[src/rtl/riscv_defines.sv]
`default_nettype none
// ============================================================================
// Module   : riscv_defines
// Purpose  : Shared core-wide constants and per-hart issue state encoding.
// Revision : 1.0 - initial release
// ============================================================================
package riscv_defines;

  localparam int NUM_THREADS       = 4;
  localparam int THREAD_ADDR_WIDTH = $clog2(NUM_THREADS);
  localparam int HART_CNT_WIDTH    = 4;

  typedef enum logic [2:0] {
    HART_OFF      = 3'd0,
    HART_READY    = 3'd1,
    HART_ISSUED   = 3'd2,
    HART_WAIT_LD  = 3'd3,
    HART_REDIRECT = 3'd4
  } hart_state_e;

endpackage
`default_nettype wire

[src/rtl/hart_id_fifo.sv]
`default_nettype none
// ============================================================================
// Module   : hart_id_fifo
// Purpose  : In-order FIFO of hart indices for returns that complete in order.
// Revision : 1.0 - initial release
// ============================================================================
module hart_id_fifo #(
  parameter int DEPTH = 4,
  parameter int WIDTH = 2
) (
  input  logic                       clk,
  input  logic                       rst,
  input  logic                       push,
  input  logic                       pop,
  input  logic [WIDTH-1:0]           din,
  output logic [WIDTH-1:0]           head,
  output logic                       full,
  output logic                       empty,
  output logic [$clog2(DEPTH+1)-1:0] count
);

  localparam int                PTR_W    = (DEPTH > 1) ? $clog2(DEPTH) : 1;
  localparam int                CNT_W    = $clog2(DEPTH + 1);
  localparam logic [PTR_W-1:0]  LAST_PTR = PTR_W'(DEPTH - 1);
  localparam logic [CNT_W-1:0]  FULL_CNT = CNT_W'(DEPTH);

  logic [WIDTH-1:0] r_mem [DEPTH];
  logic [PTR_W-1:0] r_wr_ptr;
  logic [PTR_W-1:0] r_rd_ptr;
  logic [CNT_W-1:0] r_count;
  logic             w_do_push;
  logic             w_do_pop;

  assign empty     = (r_count == '0);
  assign full      = (r_count == FULL_CNT);
  assign w_do_pop  = pop & ~empty;
  // A push that coincides with a pop on an empty FIFO is consumed in place.
  assign w_do_push = push & (pop ? ~empty : ~full);

  always_ff @(posedge clk) begin
    if (!rst) begin
      r_wr_ptr <= '0;
      r_rd_ptr <= '0;
      r_count  <= '0;
    end else begin
      if (w_do_push) r_wr_ptr <= (r_wr_ptr == LAST_PTR) ? '0 : r_wr_ptr + PTR_W'(1);
      if (w_do_pop)  r_rd_ptr <= (r_rd_ptr == LAST_PTR) ? '0 : r_rd_ptr + PTR_W'(1);
      r_count <= r_count + CNT_W'(w_do_push) - CNT_W'(w_do_pop);
    end
  end

  always_ff @(posedge clk) begin
    if (w_do_push) r_mem[r_wr_ptr] <= din;
  end

  assign head  = empty ? '0 : r_mem[r_rd_ptr];
  assign count = r_count;

endmodule
`default_nettype wire

[src/rtl/hart_request_ctrl.sv]
`default_nettype none
// ============================================================================
// Module   : hart_request_ctrl
// Purpose  : Per-hart issue eligibility and arbiter request generation.
// Revision : 1.0 - initial release
// ============================================================================
module hart_request_ctrl #(
  parameter int NUM_THREADS       = riscv_defines::NUM_THREADS,
  parameter int THREAD_ADDR_WIDTH = riscv_defines::THREAD_ADDR_WIDTH,
  parameter int PIPE_DEPTH        = 3,
  parameter int REDIRECT_CYCLES   = 2
) (
  input  logic                         clk,
  input  logic                         rst,
  input  logic [NUM_THREADS-1:0]       hart_en_i,
  input  logic                         gnt_valid_i,
  input  logic [THREAD_ADDR_WIDTH-1:0] gnt_i,
  input  logic                         redirect_i,
  input  logic [THREAD_ADDR_WIDTH-1:0] redirect_hart_i,
  input  logic                         ld_issue_i,
  input  logic [THREAD_ADDR_WIDTH-1:0] ld_hart_i,
  input  logic                         data_rvalid_i,
  output logic [NUM_THREADS-1:0]       request_o,
  output logic [NUM_THREADS-1:0]       ld_pending_o,
  output logic [THREAD_ADDR_WIDTH-1:0] rvalid_hart_o,
  output logic                         err_o
);

  import riscv_defines::*;

  localparam int                        FIFO_CNT_W   = $clog2(NUM_THREADS + 1);
  localparam logic [HART_CNT_WIDTH-1:0] C_PIPE_INIT  = HART_CNT_WIDTH'(PIPE_DEPTH - 1);
  localparam logic [HART_CNT_WIDTH-1:0] C_REDIR_INIT = HART_CNT_WIDTH'(REDIRECT_CYCLES - 1);

  logic [THREAD_ADDR_WIDTH-1:0] w_head;
  logic                         w_fifo_full;
  logic                         w_fifo_empty;
  logic [FIFO_CNT_W-1:0]        w_fifo_count;
  logic                         w_rvalid_fire;
  logic                         w_overflow;
  logic                         w_underflow;
  logic                         r_err;

  hart_id_fifo #(
    .DEPTH (NUM_THREADS),
    .WIDTH (THREAD_ADDR_WIDTH)
  ) u_ld_fifo (
    .clk   (clk),
    .rst   (rst),
    .push  (ld_issue_i),
    .pop   (data_rvalid_i),
    .din   (ld_hart_i),
    .head  (w_head),
    .full  (w_fifo_full),
    .empty (w_fifo_empty),
    .count (w_fifo_count)
  );

  // Only a return that actually retires a queued load may release a hart.
  assign w_rvalid_fire = data_rvalid_i & (w_fifo_count != '0);
  assign w_overflow    = ld_issue_i & ~data_rvalid_i & w_fifo_full;
  assign w_underflow   = data_rvalid_i & ~ld_issue_i & w_fifo_empty;

  always_ff @(posedge clk) begin
    if (!rst) r_err <= 1'b0;
    else      r_err <= r_err | w_overflow | w_underflow;
  end

  assign err_o         = r_err;
  assign rvalid_hart_o = w_head;

  for (genvar h = 0; h < NUM_THREADS; h++) begin : g_hart
    hart_state_e               r_state;
    logic [HART_CNT_WIDTH-1:0] r_cnt;
    logic                      w_en;
    logic                      w_grant;
    logic                      w_redirect;
    logic                      w_load;
    logic                      w_ld_return;

    assign w_en        = hart_en_i[h];
    assign w_grant     = gnt_valid_i & (gnt_i == THREAD_ADDR_WIDTH'(h));
    assign w_redirect  = redirect_i & (redirect_hart_i == THREAD_ADDR_WIDTH'(h));
    assign w_load      = ld_issue_i & (ld_hart_i == THREAD_ADDR_WIDTH'(h));
    assign w_ld_return = w_rvalid_fire & (w_head == THREAD_ADDR_WIDTH'(h));

    always_ff @(posedge clk) begin
      if (!rst) begin
        r_state <= HART_OFF;
        r_cnt   <= '0;
      end else begin
        case (r_state)
          HART_OFF: begin
            if (w_en) r_state <= HART_READY;
          end
          HART_READY: begin
            if (!w_en) begin
              r_state <= HART_OFF;
            end else if (w_grant) begin
              r_state <= HART_ISSUED;
              r_cnt   <= C_PIPE_INIT;
            end
          end
          HART_ISSUED: begin
            if (!w_en) begin
              r_state <= HART_OFF;
            end else if (w_redirect) begin
              r_state <= HART_REDIRECT;
              r_cnt   <= C_REDIR_INIT;
            end else if (w_load) begin
              r_state <= HART_WAIT_LD;
            end else if (r_cnt == '0) begin
              r_state <= HART_READY;
            end else begin
              r_cnt <= r_cnt - HART_CNT_WIDTH'(1);
            end
          end
          HART_WAIT_LD: begin
            // A disabled hart still holds here until its load drains.
            if (w_ld_return) r_state <= w_en ? HART_READY : HART_OFF;
          end
          HART_REDIRECT: begin
            if (!w_en) begin
              r_state <= HART_OFF;
            end else if (r_cnt == '0) begin
              r_state <= HART_READY;
            end else begin
              r_cnt <= r_cnt - HART_CNT_WIDTH'(1);
            end
          end
          default: r_state <= HART_OFF;
        endcase
      end
    end

    assign request_o[h]    = (r_state == HART_READY);
    assign ld_pending_o[h] = (r_state == HART_WAIT_LD);
  end

endmodule
`default_nettype wire

[config.mk]
export PLATFORM = ihp-sg13g2
export DESIGN_NAME = hart_request_ctrl
export DESIGN_NICKNAME = d
export VERILOG_FILES = /design/src/rtl/riscv_defines.sv /design/src/rtl/hart_id_fifo.sv /design/src/rtl/hart_request_ctrl.sv
export SDC_FILE = /design/constraint.sdc
export NUM_CORES = 1
export LEC_CHECK = 0
export ABC_AREA = 1
export BUFFER_PORTS_ARGS = -buffer_cell sg13g2_buf_4
export CORE_MARGIN = 22
export CORE_UTILIZATION = 55
export DETAILED_ROUTE_END_ITERATION = 6
export PLACE_DENSITY = 0.76
export REMOVE_ABC_BUFFERS = 1
export SETUP_SLACK_MARGIN = 0.2
export SYNTH_ARGS = -nofsm -noshare
export SYNTH_HDL_FRONTEND = slang
export SYNTH_SLANG_ARGS = --single-unit
[constraint.sdc]
create_clock -name clk -period 3 [get_ports clk]
set_clock_uncertainty 0.1 [all_clocks]
set_input_delay 0 -clock clk [delete_from_list [all_inputs] [get_ports clk]]
set_output_delay 0 -clock clk [all_outputs]
set_load 0.05 [all_outputs]
==> impl_metrics.yaml, run 1 <==
floorplanning:
  die_y_um: 144
  start_util: 0.562
  taps: 0
  die_w_um: 144
  coreArea_mm2: 0.00981
  floorplan.rows: 26
  ioPinCount: 27
  dieArea_mm2: 0.0208
synth:
  synth_top_cell_by_area: "dfrbpq_1"
  synthTopCellsByArea: "dfrbpq_1 41%, nand2_1 13%, nor2_1 5.9%"
  synth_top_area_share: 0.408
  yosysWarnings: 1
  synth.distinct_cells: 27
  avgSynthCellArea_um2: 12.7
  ys_seq_area_frac: 0.408
  syn_inst: 433
  synth.ff_latch_count: 46
  netlist_area_mm2: 0.00552
global_route:
  gr-total-overflow: 0
  antenna_found_initial: 0
  grt_pass1_vias: 2811
  grt_pass1_wl_mm: 15.9
  grt_start_max_net_pins: 9
  grt_usage: 0.0646
detailed_routing:
  wl_per_cell_um: 18.1
  drt-initial-drc-count: 135
  drc_errors: 0
  viasPerCell: 5.34
  detail-route-antenna-nets: 0
  num_vias: 2828
  wl_metal3_mm: 3.82
  drt_wl_total_mm: 9.60
  dr.pass1.iters: 4
  dr_wl_metal4_um: 357
  wl_metal2_mm: 5.38
sta:
  final-max-slew-violation-count: 0
  setup_tns_ns: 0
  tightest_slew_ns: 0.269
  rsz0062_at_grt: "no"
  drv_fanout: 0
  max_freq_mhz: 822
  slew_headroom: 0.893
  final-hold-violation-count: 0
  timing.hold.ws_ns: 0.0257
  fin_crit_ns: 1.22
  worst_slack_ns: 1.78
  fin_crit_sh: 0.405
  setup_violations: 0
worst_setup_path:
  worstSetupPathType: "input port to register"
  cp_common_cell: "a21oi_1"
  cp_slowest_cell: "dlygate4sd3_1"
  crit_fanout: 6
  worstRegToRegCells: 9
  startpoint_type: "input port"
  crit_chain: "dlygate4sd3_1 > buf_4 > inv_1 > nor3_1 > nand3_1 > a21oi_1 > nand2b_1 > nand2_1 > a21oi_1"
  cp.required_ns: 3.00
  end_kind: "register"
  cp_slowest_stage_delay_ns: 0.35
  worstPathArrival_ns: 1.22
clock_tree:
  cts_num_sinks: 46
  root_buffer: "buf_4"
  path_clk_slew_ns: 0.05
  cts_tree: "built"
  h-tree-depth: 3
  clockBufferDepth: 2
  cts_made_buffers: 9
  insertion_delay_ns: 0.23
  postCtsSetupBuffers: 0
  cts.repair.resized: 0
final_layout:
  finalNetCount: 546
  n_antenna_cell: 0
  drive_above_1_share: 0.155
  area_growth_pct: 19.3
  final_core_util: 0.671
placement:
  post-place-ws_ns: 1.86
  dp_hpwl_mm: 7.82
  place_congestion: 0.510
  numPortBuffers: 26
worst_hold_path:
  whs_path_depth: 5
  hp-class: "input port to register"
pwr:
  p_total_uw: 1830
  p_leak_uw: 0.234
  ir_drop_uv: 2670
  p_per_area_mw_per_mm2: 278
status:
  status: "completed"
run:
  max_cap_viol_count: 0
-- stage by stage --
step	cell area, µm²	cells
global route	6580	530
finish	6580	530
floorplan	5820	475
global placement	6230	506
detailed placement	6230	506
CTS	6580	530
-- cell usage in the layout, fill, tap and decap left out, drive strengths merged --
master and instances:
nor3 38, buf 40, and3 2, a21oi 29, nand3 35, and2 1, a22oi 4, o21ai 27
dlygate4sd3 13, xor2 1, dfrbpq 46, nand2b 8, a21o 2, nand2 104, nor2b 15, tiehi 46
inv 65, xnor2 4, nor2 50
-- worst paths after layout --
kind / startpoint / endpoint / slack (ns)
setup / recovery: ld_hart_i[0] / g_hart[1].r_state[0] / 1.78
hold / removal: redirect_hart_i[1] / g_hart[2].r_state[2] / 0.03
setup reg to reg: g_hart[1].r_state[1] / g_hart[1].r_cnt[1] / 1.82
hold reg to reg: u_ld_fifo.r_mem[1][0] / u_ld_fifo.r_mem[1][0] / 0.19
-- state kept, by name (all words and copies together), names as in the netlist, named ones only --
signal / cells
g_hart.r_state: 12
u_ld_fifo.count: 3
u_ld_fifo.r_mem: 8
err_o: 1
g_hart.r_cnt: 16
u_ld_fifo.r_rd_ptr: 2
u_ld_fifo.r_wr_ptr: 2
-- report_power, final --
| part | internal (µW) | switching (µW) | total, µW |
|---|---|---|---|
| clock | 112 | 133 | 246 |
| sequential | 982 | 62.3 | 1040 |
| combinational | 210 | 332 | 542 |
| total | 1300 | 528 | 1830 |
-- metal layers --
layer	GRT usage	share of wire
Metal5	0	0.0047
Metal4	0.00154	0.037
Metal3	0.0938	0.40
Metal2	0.173	0.56
-- layout make-up --
cell class,count,area (µm²)
tie cells,46,334
fillers,519,3230
clock buffers,9,131
clock inverters,2,10.9
multi-input cells,320,2850
flip-flops and latches,46,2250
inverters,63,381
repair buffers,44,626
-- synth_stat cells, drive strengths merged --
cell and number:
nand2 104, inv 63, nor2 50, dfrbpq 46, nor3 38, nand3 35
a21oi 29, o21ai 27, nor2b 15, nand2b 8, a22oi 4, xnor2 4
buf 3, a21o 2, and3 2, and2 1, tiehi 1, xor2 1
-- critical path, delay by kind of cell --
kind                   cells  cell delay (ns)
and+or+nand+nor            4             0.53
buffers and inverters      3             0.53
AOI/OAI and AO/OA          2             0.16
-- repair_timing --
action,4_1_cts,5_1_grt
hold endpoints to repair,27,0
hold buffers,13,0
setup endpoints to repair,0,0
-- logic make-up after synthesis --
group,Yosys count,synth area share
AO/OA/AOI/OAI,62,0.106
buffers and inverters,66,0.0743
other,1,0.00132
XOR/XNOR,5,0.0132
flip-flops,46,0.408
AND/OR/NAND/NOR,253,0.397
(Power assumes the default switching activity.)
==> inputs of run 2 (changes only) <==
PLACE_DENSITY = 0.79   (was 0.76)
clock period = 1.1 ns   (was 3 ns; I/O delays follow)
==> impl_metrics.yaml, run 2 (synthesis results as in run 1) <==
final_layout:
  stdcell_count: 654
  finalNetCount: 670
  area_growth_pct: 50.1
  largest_reg_flops: 16
  drive_above_1_share: 0.381
  largest-register: "g_hart.r_cnt"
  layout_common_cells: "91 x buf_1, 58 x nand2_1, 46 x nand2_2, 46 x tiehi, 37 x inv_1"
  n_antenna_cell: 0
  final_core_util: 0.844
  reg_top3: "g_hart.r_cnt: 16 flops, g_hart.r_state: 12 flops, u_ld_fifo.r_mem: 8 flops"
  fin_area_mm2: 0.00828
  layout_commonest_cell: "buf_1"
pwr:
  p_sw_uw: 2070
  p_leak_uw: 0.168
  ir_drop_uv: 6790
  combPwrFrac: 0.426
  p_per_area_mw_per_mm2: 756
  p_sw_frac: 0.331
  p_int_uw: 4190
  p_seq_frac: 0.461
  clkPwrFrac: 0.113
floorplanning:
  taps: 0
  start_util: 0.562
  floorplan.rows: 26
  die_w_um: 144
  dieArea_mm2: 0.0208
  coreArea_mm2: 0.00981
  ioPinCount: 27
  die_y_um: 144
worst_setup_path:
  cp_slowest_stage_delay_ns: 0.23
  end_kind: "register"
  crit_chain: "inv_2 > nand3_1 > nand2_1 > nand2_2 > nand2_2 > nor2b_2 > buf_2 > o21ai_1 > nor2b_1"
  cp.required_ns: 1.12
  cp_slowest_cell: "dfrbpq_2"
  startpoint_type: "register"
  crit_fanout: 4
  worstSetupPathType: "register to register"
  worstPathArrival_ns: 1.25
  cp_common_cell: "nand2_2"
global_route:
  metal2_usage: 0.245
  grt_start_max_net_pins: 9
  gr-usage-metal3: 0.113
  grt_usage: 0.0869
  grt_pass1_wl_mm: 21.0
  use_metal4: 0.00726
  gr-total-overflow: 0
  antenna_found_initial: 0
  gr-max-usage-layer: "Metal2"
  grt_pass1_vias: 3410
placement:
  post-place-ws_ns: -0.0242
  dp_hpwl_mm: 8.24
  numPortBuffers: 26
  place_congestion: 0.487
  dp_cells: 550
  place_area_mm2: 0.00655
clock_tree:
  cts_num_sinks: 46
  clockBufferDepth: 2
  path_clk_slew_ns: 0.05
  cts_hold_buf: 13
  insertion_delay_ns: 0.24
  cts_made_buffers: 9
  cts_tree: "built"
  root_buffer: "buf_4"
  h-tree-depth: 3
detailed_routing:
  viasPerCell: 5.99
  dr.pass1.iters: 5
  drt_wl_total_mm: 15.8
  drt-initial-drc-count: 363
  detail-route-antenna-nets: 0
  wl_per_cell_um: 24.1
  num_vias: 3915
  drc_errors: 0
sta:
  fin_crit_sh: 1.12
  final-hold-violation-count: 1
  timing.hold.ws_ns: -0.0691
  fin_crit_ns: 1.23
  tightest_slew_ns: 0.269
  setup_violations: 36
  final-max-slew-violation-count: 0
  rsz0062_at_grt: "yes"
  slew_headroom: 0.893
  worst_slack_ns: -0.134
  max_freq_mhz: 810
  drv_fanout: 0
worst_hold_path:
  hp-class: "input port to register"
status:
  status: "finished, violations left"
  failed_checks: "negative hold slack, negative setup slack"
run:
  max_cap_viol_count: 0
==> run 2: per-layer routing <==
metal	up-vias	wire length, µm
Metal2	1797	8310
Metal3	284	5630
Metal4	4	1820
Metal5	-	3
Metal1	1830	-
==> run 2: area by class of cell <==
| cell class | count | area (µm²) |
|---|---|---|
| fillers | 342 | 1530 |
| tie cells | 46 | 334 |
| clock buffers | 9 | 131 |
| repair buffers | 168 | 1810 |
| inverters | 63 | 426 |
| multi-input cells | 320 | 3290 |
| flip-flops and latches | 46 | 2290 |
| clock inverters | 2 | 10.9 |
==> run 2: path summary, 6_finish.rpt <==
check | from | endpoint | slack (ns) | depth (start not counted)
worst max-delay path | u_ld_fifo.count[1] | u_ld_fifo.count[1] | -0.13 | 9
worst min-delay path | rst | g_hart[2].r_cnt[3] | -0.07 | 3
worst max register to register | u_ld_fifo.count[1] | u_ld_fifo.count[1] | -0.13 | 9
worst min register to register | u_ld_fifo.r_mem[3][0] | u_ld_fifo.r_mem[3][0] | 0.20 | 2
==> run 2: what timing repair did <==
item                                   CTS  global route
gates resized for setup                113            77
setup endpoints to repair               53            56
pin swaps                               42            42
endpoints found under the hold margin   26             1
setup buffers                           53            27
==> run 2: per-stage QoR <==
step | power (µW) | hold WS, ns | TNS, ns
after CTS | 5630 | -0.0741 | 0
after global placement | 4410 | 0.0786 | -0.0153
after global routing | 6510 | -0.0833 | -4.57
final | 6260 | -0.0691 | -2.35
after detailed placement | 4460 | 0.0791 | -0.115
after floorplan | 3930 | -0.0169 | -3.70
==> run 2: power groups by stage <==
| stage | registers (µW) | logic [µW] | clock network (µW) |
|---|---|---|---|
| 2_1_floorplan | 2850 | 1090 | 0 |
| 3_3_place_gp | 2850 | 1560 | 0 |
| 3_5_place_dp | 2860 | 1590 | 0 |
| 5_1_grt | 2910 | 2830 | 770 |
| 6_report | 2890 | 2670 | 710 |
| 4_1_cts | 2870 | 2060 | 704 |
==> run 2: critical path: cells and delay by family (launching register included) <==
kind / cells / cell delay [ns]
AOI/OAI and AO/OA: 1 / 0.10
buffers and inverters: 2 / 0.16
DFF: 1 / 0.23
and+or+nand+nor: 6 / 0.52
==> inputs of run 3 (changes only) <==
SKIP_CTS_REPAIR_TIMING = 1   (was default)
==> impl_metrics.yaml, run 3 (synthesis results as in run 1) <==
status:
  status: "finished, violations left"
  failed_checks: "negative hold slack, negative setup slack"
global_route:
  use_metal4: 0
  gr-usage-metal3: 0.103
  grt_usage: 0.0682
  grt_pass1_vias: 3030
  gr-max-usage-layer: "Metal2"
  antenna_found_initial: 0
  grt_pass1_wl_mm: 16.8
  gr-total-overflow: 0
  metal2_usage: 0.179
  grt_start_max_net_pins: 9
detailed_routing:
  wl_per_cell_um: 20.7
  drt-initial-drc-count: 291
  viasPerCell: 5.57
  num_vias: 3426
  detail-route-antenna-nets: 0
  dr.pass1.iters: 4
  drt_wl_total_mm: 12.8
  drc_errors: 0
sta:
  tightest_slew_ns: 0.243
  rsz0062_at_grt: "yes"
  max_freq_mhz: 834
  fin_crit_ns: 1.20
  fin_crit_sh: 1.09
  final-hold-violation-count: 2
  setup_violations: 23
  final-max-slew-violation-count: 0
  timing.hold.ws_ns: -0.0458
  drv_fanout: 0
  worst_slack_ns: -0.0987
  slew_headroom: 0.903
final_layout:
  fin_area_mm2: 0.00779
  drive_above_1_share: 0.338
  layout_common_cells: "73 x buf_1, 59 x nand2_1, 46 x tiehi"
  largest_reg_flops: 16
  layout_commonest_cell: "buf_1"
  finalNetCount: 631
  largest-register: "g_hart.r_cnt"
  area_growth_pct: 41.1
  reg_top3: "g_hart.r_cnt: 16 flops, g_hart.r_state: 12 flops, u_ld_fifo.r_mem: 8 flops"
  n_fill_cell: 409
  n_antenna_cell: 0
floorplanning:
  die_y_um: 144
  taps: 0
  die_w_um: 144
  start_util: 0.562
  coreArea_mm2: 0.00981
  floorplan.rows: 26
  ioPinCount: 27
  dieArea_mm2: 0.0208
clock_tree:
  h-tree-depth: 3
  cts_num_sinks: 46
  path_clk_slew_ns: 0.05
  root_buffer: "buf_4"
  insertion_delay_ns: 0.23
  cts_made_buffers: 9
  cts_tree: "built"
  clockBufferDepth: 2
pwr:
  p_per_area_mw_per_mm2: 751
  p_total_uw: 5850
  ir_drop_uv: 7410
  p_leak_uw: 0.185
worst_hold_path:
  hp-class: "input port to register"
  min_from: "rst"
  whs_path_depth: 3
  hold_path_end: "g_hart[2].r_cnt[3]"
worst_setup_path:
  end_kind: "register"
  worstPathArrival_ns: 1.21
  worstSetupPathType: "register to register"
  r2r_start: "g_hart[1].r_state[1]"
  r2r-end: "g_hart[1].r_cnt[0]"
  worstRegToRegCells: 8
  crit_fanout: 6
  regToRegSetupSlack_ns: -0.1
  cp.required_ns: 1.11
  startpoint_type: "register"
run:
  max_cap_viol_count: 0
placement:
  numPortBuffers: 26
  dp_hpwl_mm: 8.24
  place_area_mm2: 0.00655
  place_congestion: 0.487
[run 3: cell types whose count changed in the layout (fill, tap and decap cells not counted), sizes merged]
cell,before,now
buf,164,125
[run 3: stage by stage]
stage	setup slack, ns	cells	setup TNS, ns	utilization	hold slack (ns)
3_3_place_gp	-0.0136	550	-0.0153	0.667	0.0786
2_1_floorplan	-0.332	475	-3.70	-	-0.0169
6_report	-0.0987	615	-0.802	0.794	-0.0458
5_1_grt	-0.132	615	-2.79	0.794	-0.0687
3_5_place_dp	-0.0242	550	-0.115	0.667	0.0791
4_1_cts	-0.0553	561	-0.448	0.682	-0.177
[run 3: metal layers]
layer,wire length [µm],vias up
Metal2,7160,1531
Metal1,-,1751
Metal4,730,0
Metal5,0,-
Metal3,4870,144
[run 3: cell type report]
class,count,area (µm²),share of cell area
repair buffers,129,1410,0.181
clock buffers,9,131,0.0168
tie cells,46,334,0.0429
clock inverters,2,10.9,0.00140
flip-flops and latches,46,2290,0.294
multi-input cells,320,3200,0.410
inverters,63,423,0.0543
[run 3: worst max-delay path by stage]
stage | from | to | slack, ns | cells past startpoint
after floorplan | g_hart[2].r_state[0] | g_hart[2].r_state[0] | -0.33 | 7
final | g_hart[1].r_state[1] | g_hart[1].r_cnt[0] | -0.1 | 8
after detailed placement | g_hart[0].r_state[2] | g_hart[0].r_cnt[2] | -0.02 | 9
after CTS | g_hart[2].r_state[0] | ld_pending_o[2] | -0.06 | 4
after global placement | register | g_hart[3].r_state[0] | -0.01 | 9
after global routing | g_hart[1].r_state[1] | g_hart[1].r_cnt[0] | -0.13 | 8
[run 3: where the power goes]
group / internal, µW / total (µW) / switching, µW
combinational: 992 / 2270 / 1280
clock: 307 / 697 / 390
sequential: 2700 / 2890 / 186
[run 3: critical path, stage by stage (launching register included)]
cell	delay [ns]
dfrbpq_2	0.22
inv_4	0.04
nor3_2	0.16
nand2b_2	0.15
nand2_2	0.07
nand2_2	0.04
nand2_2	0.11
buf_1	0.10
a21oi_1	0.07
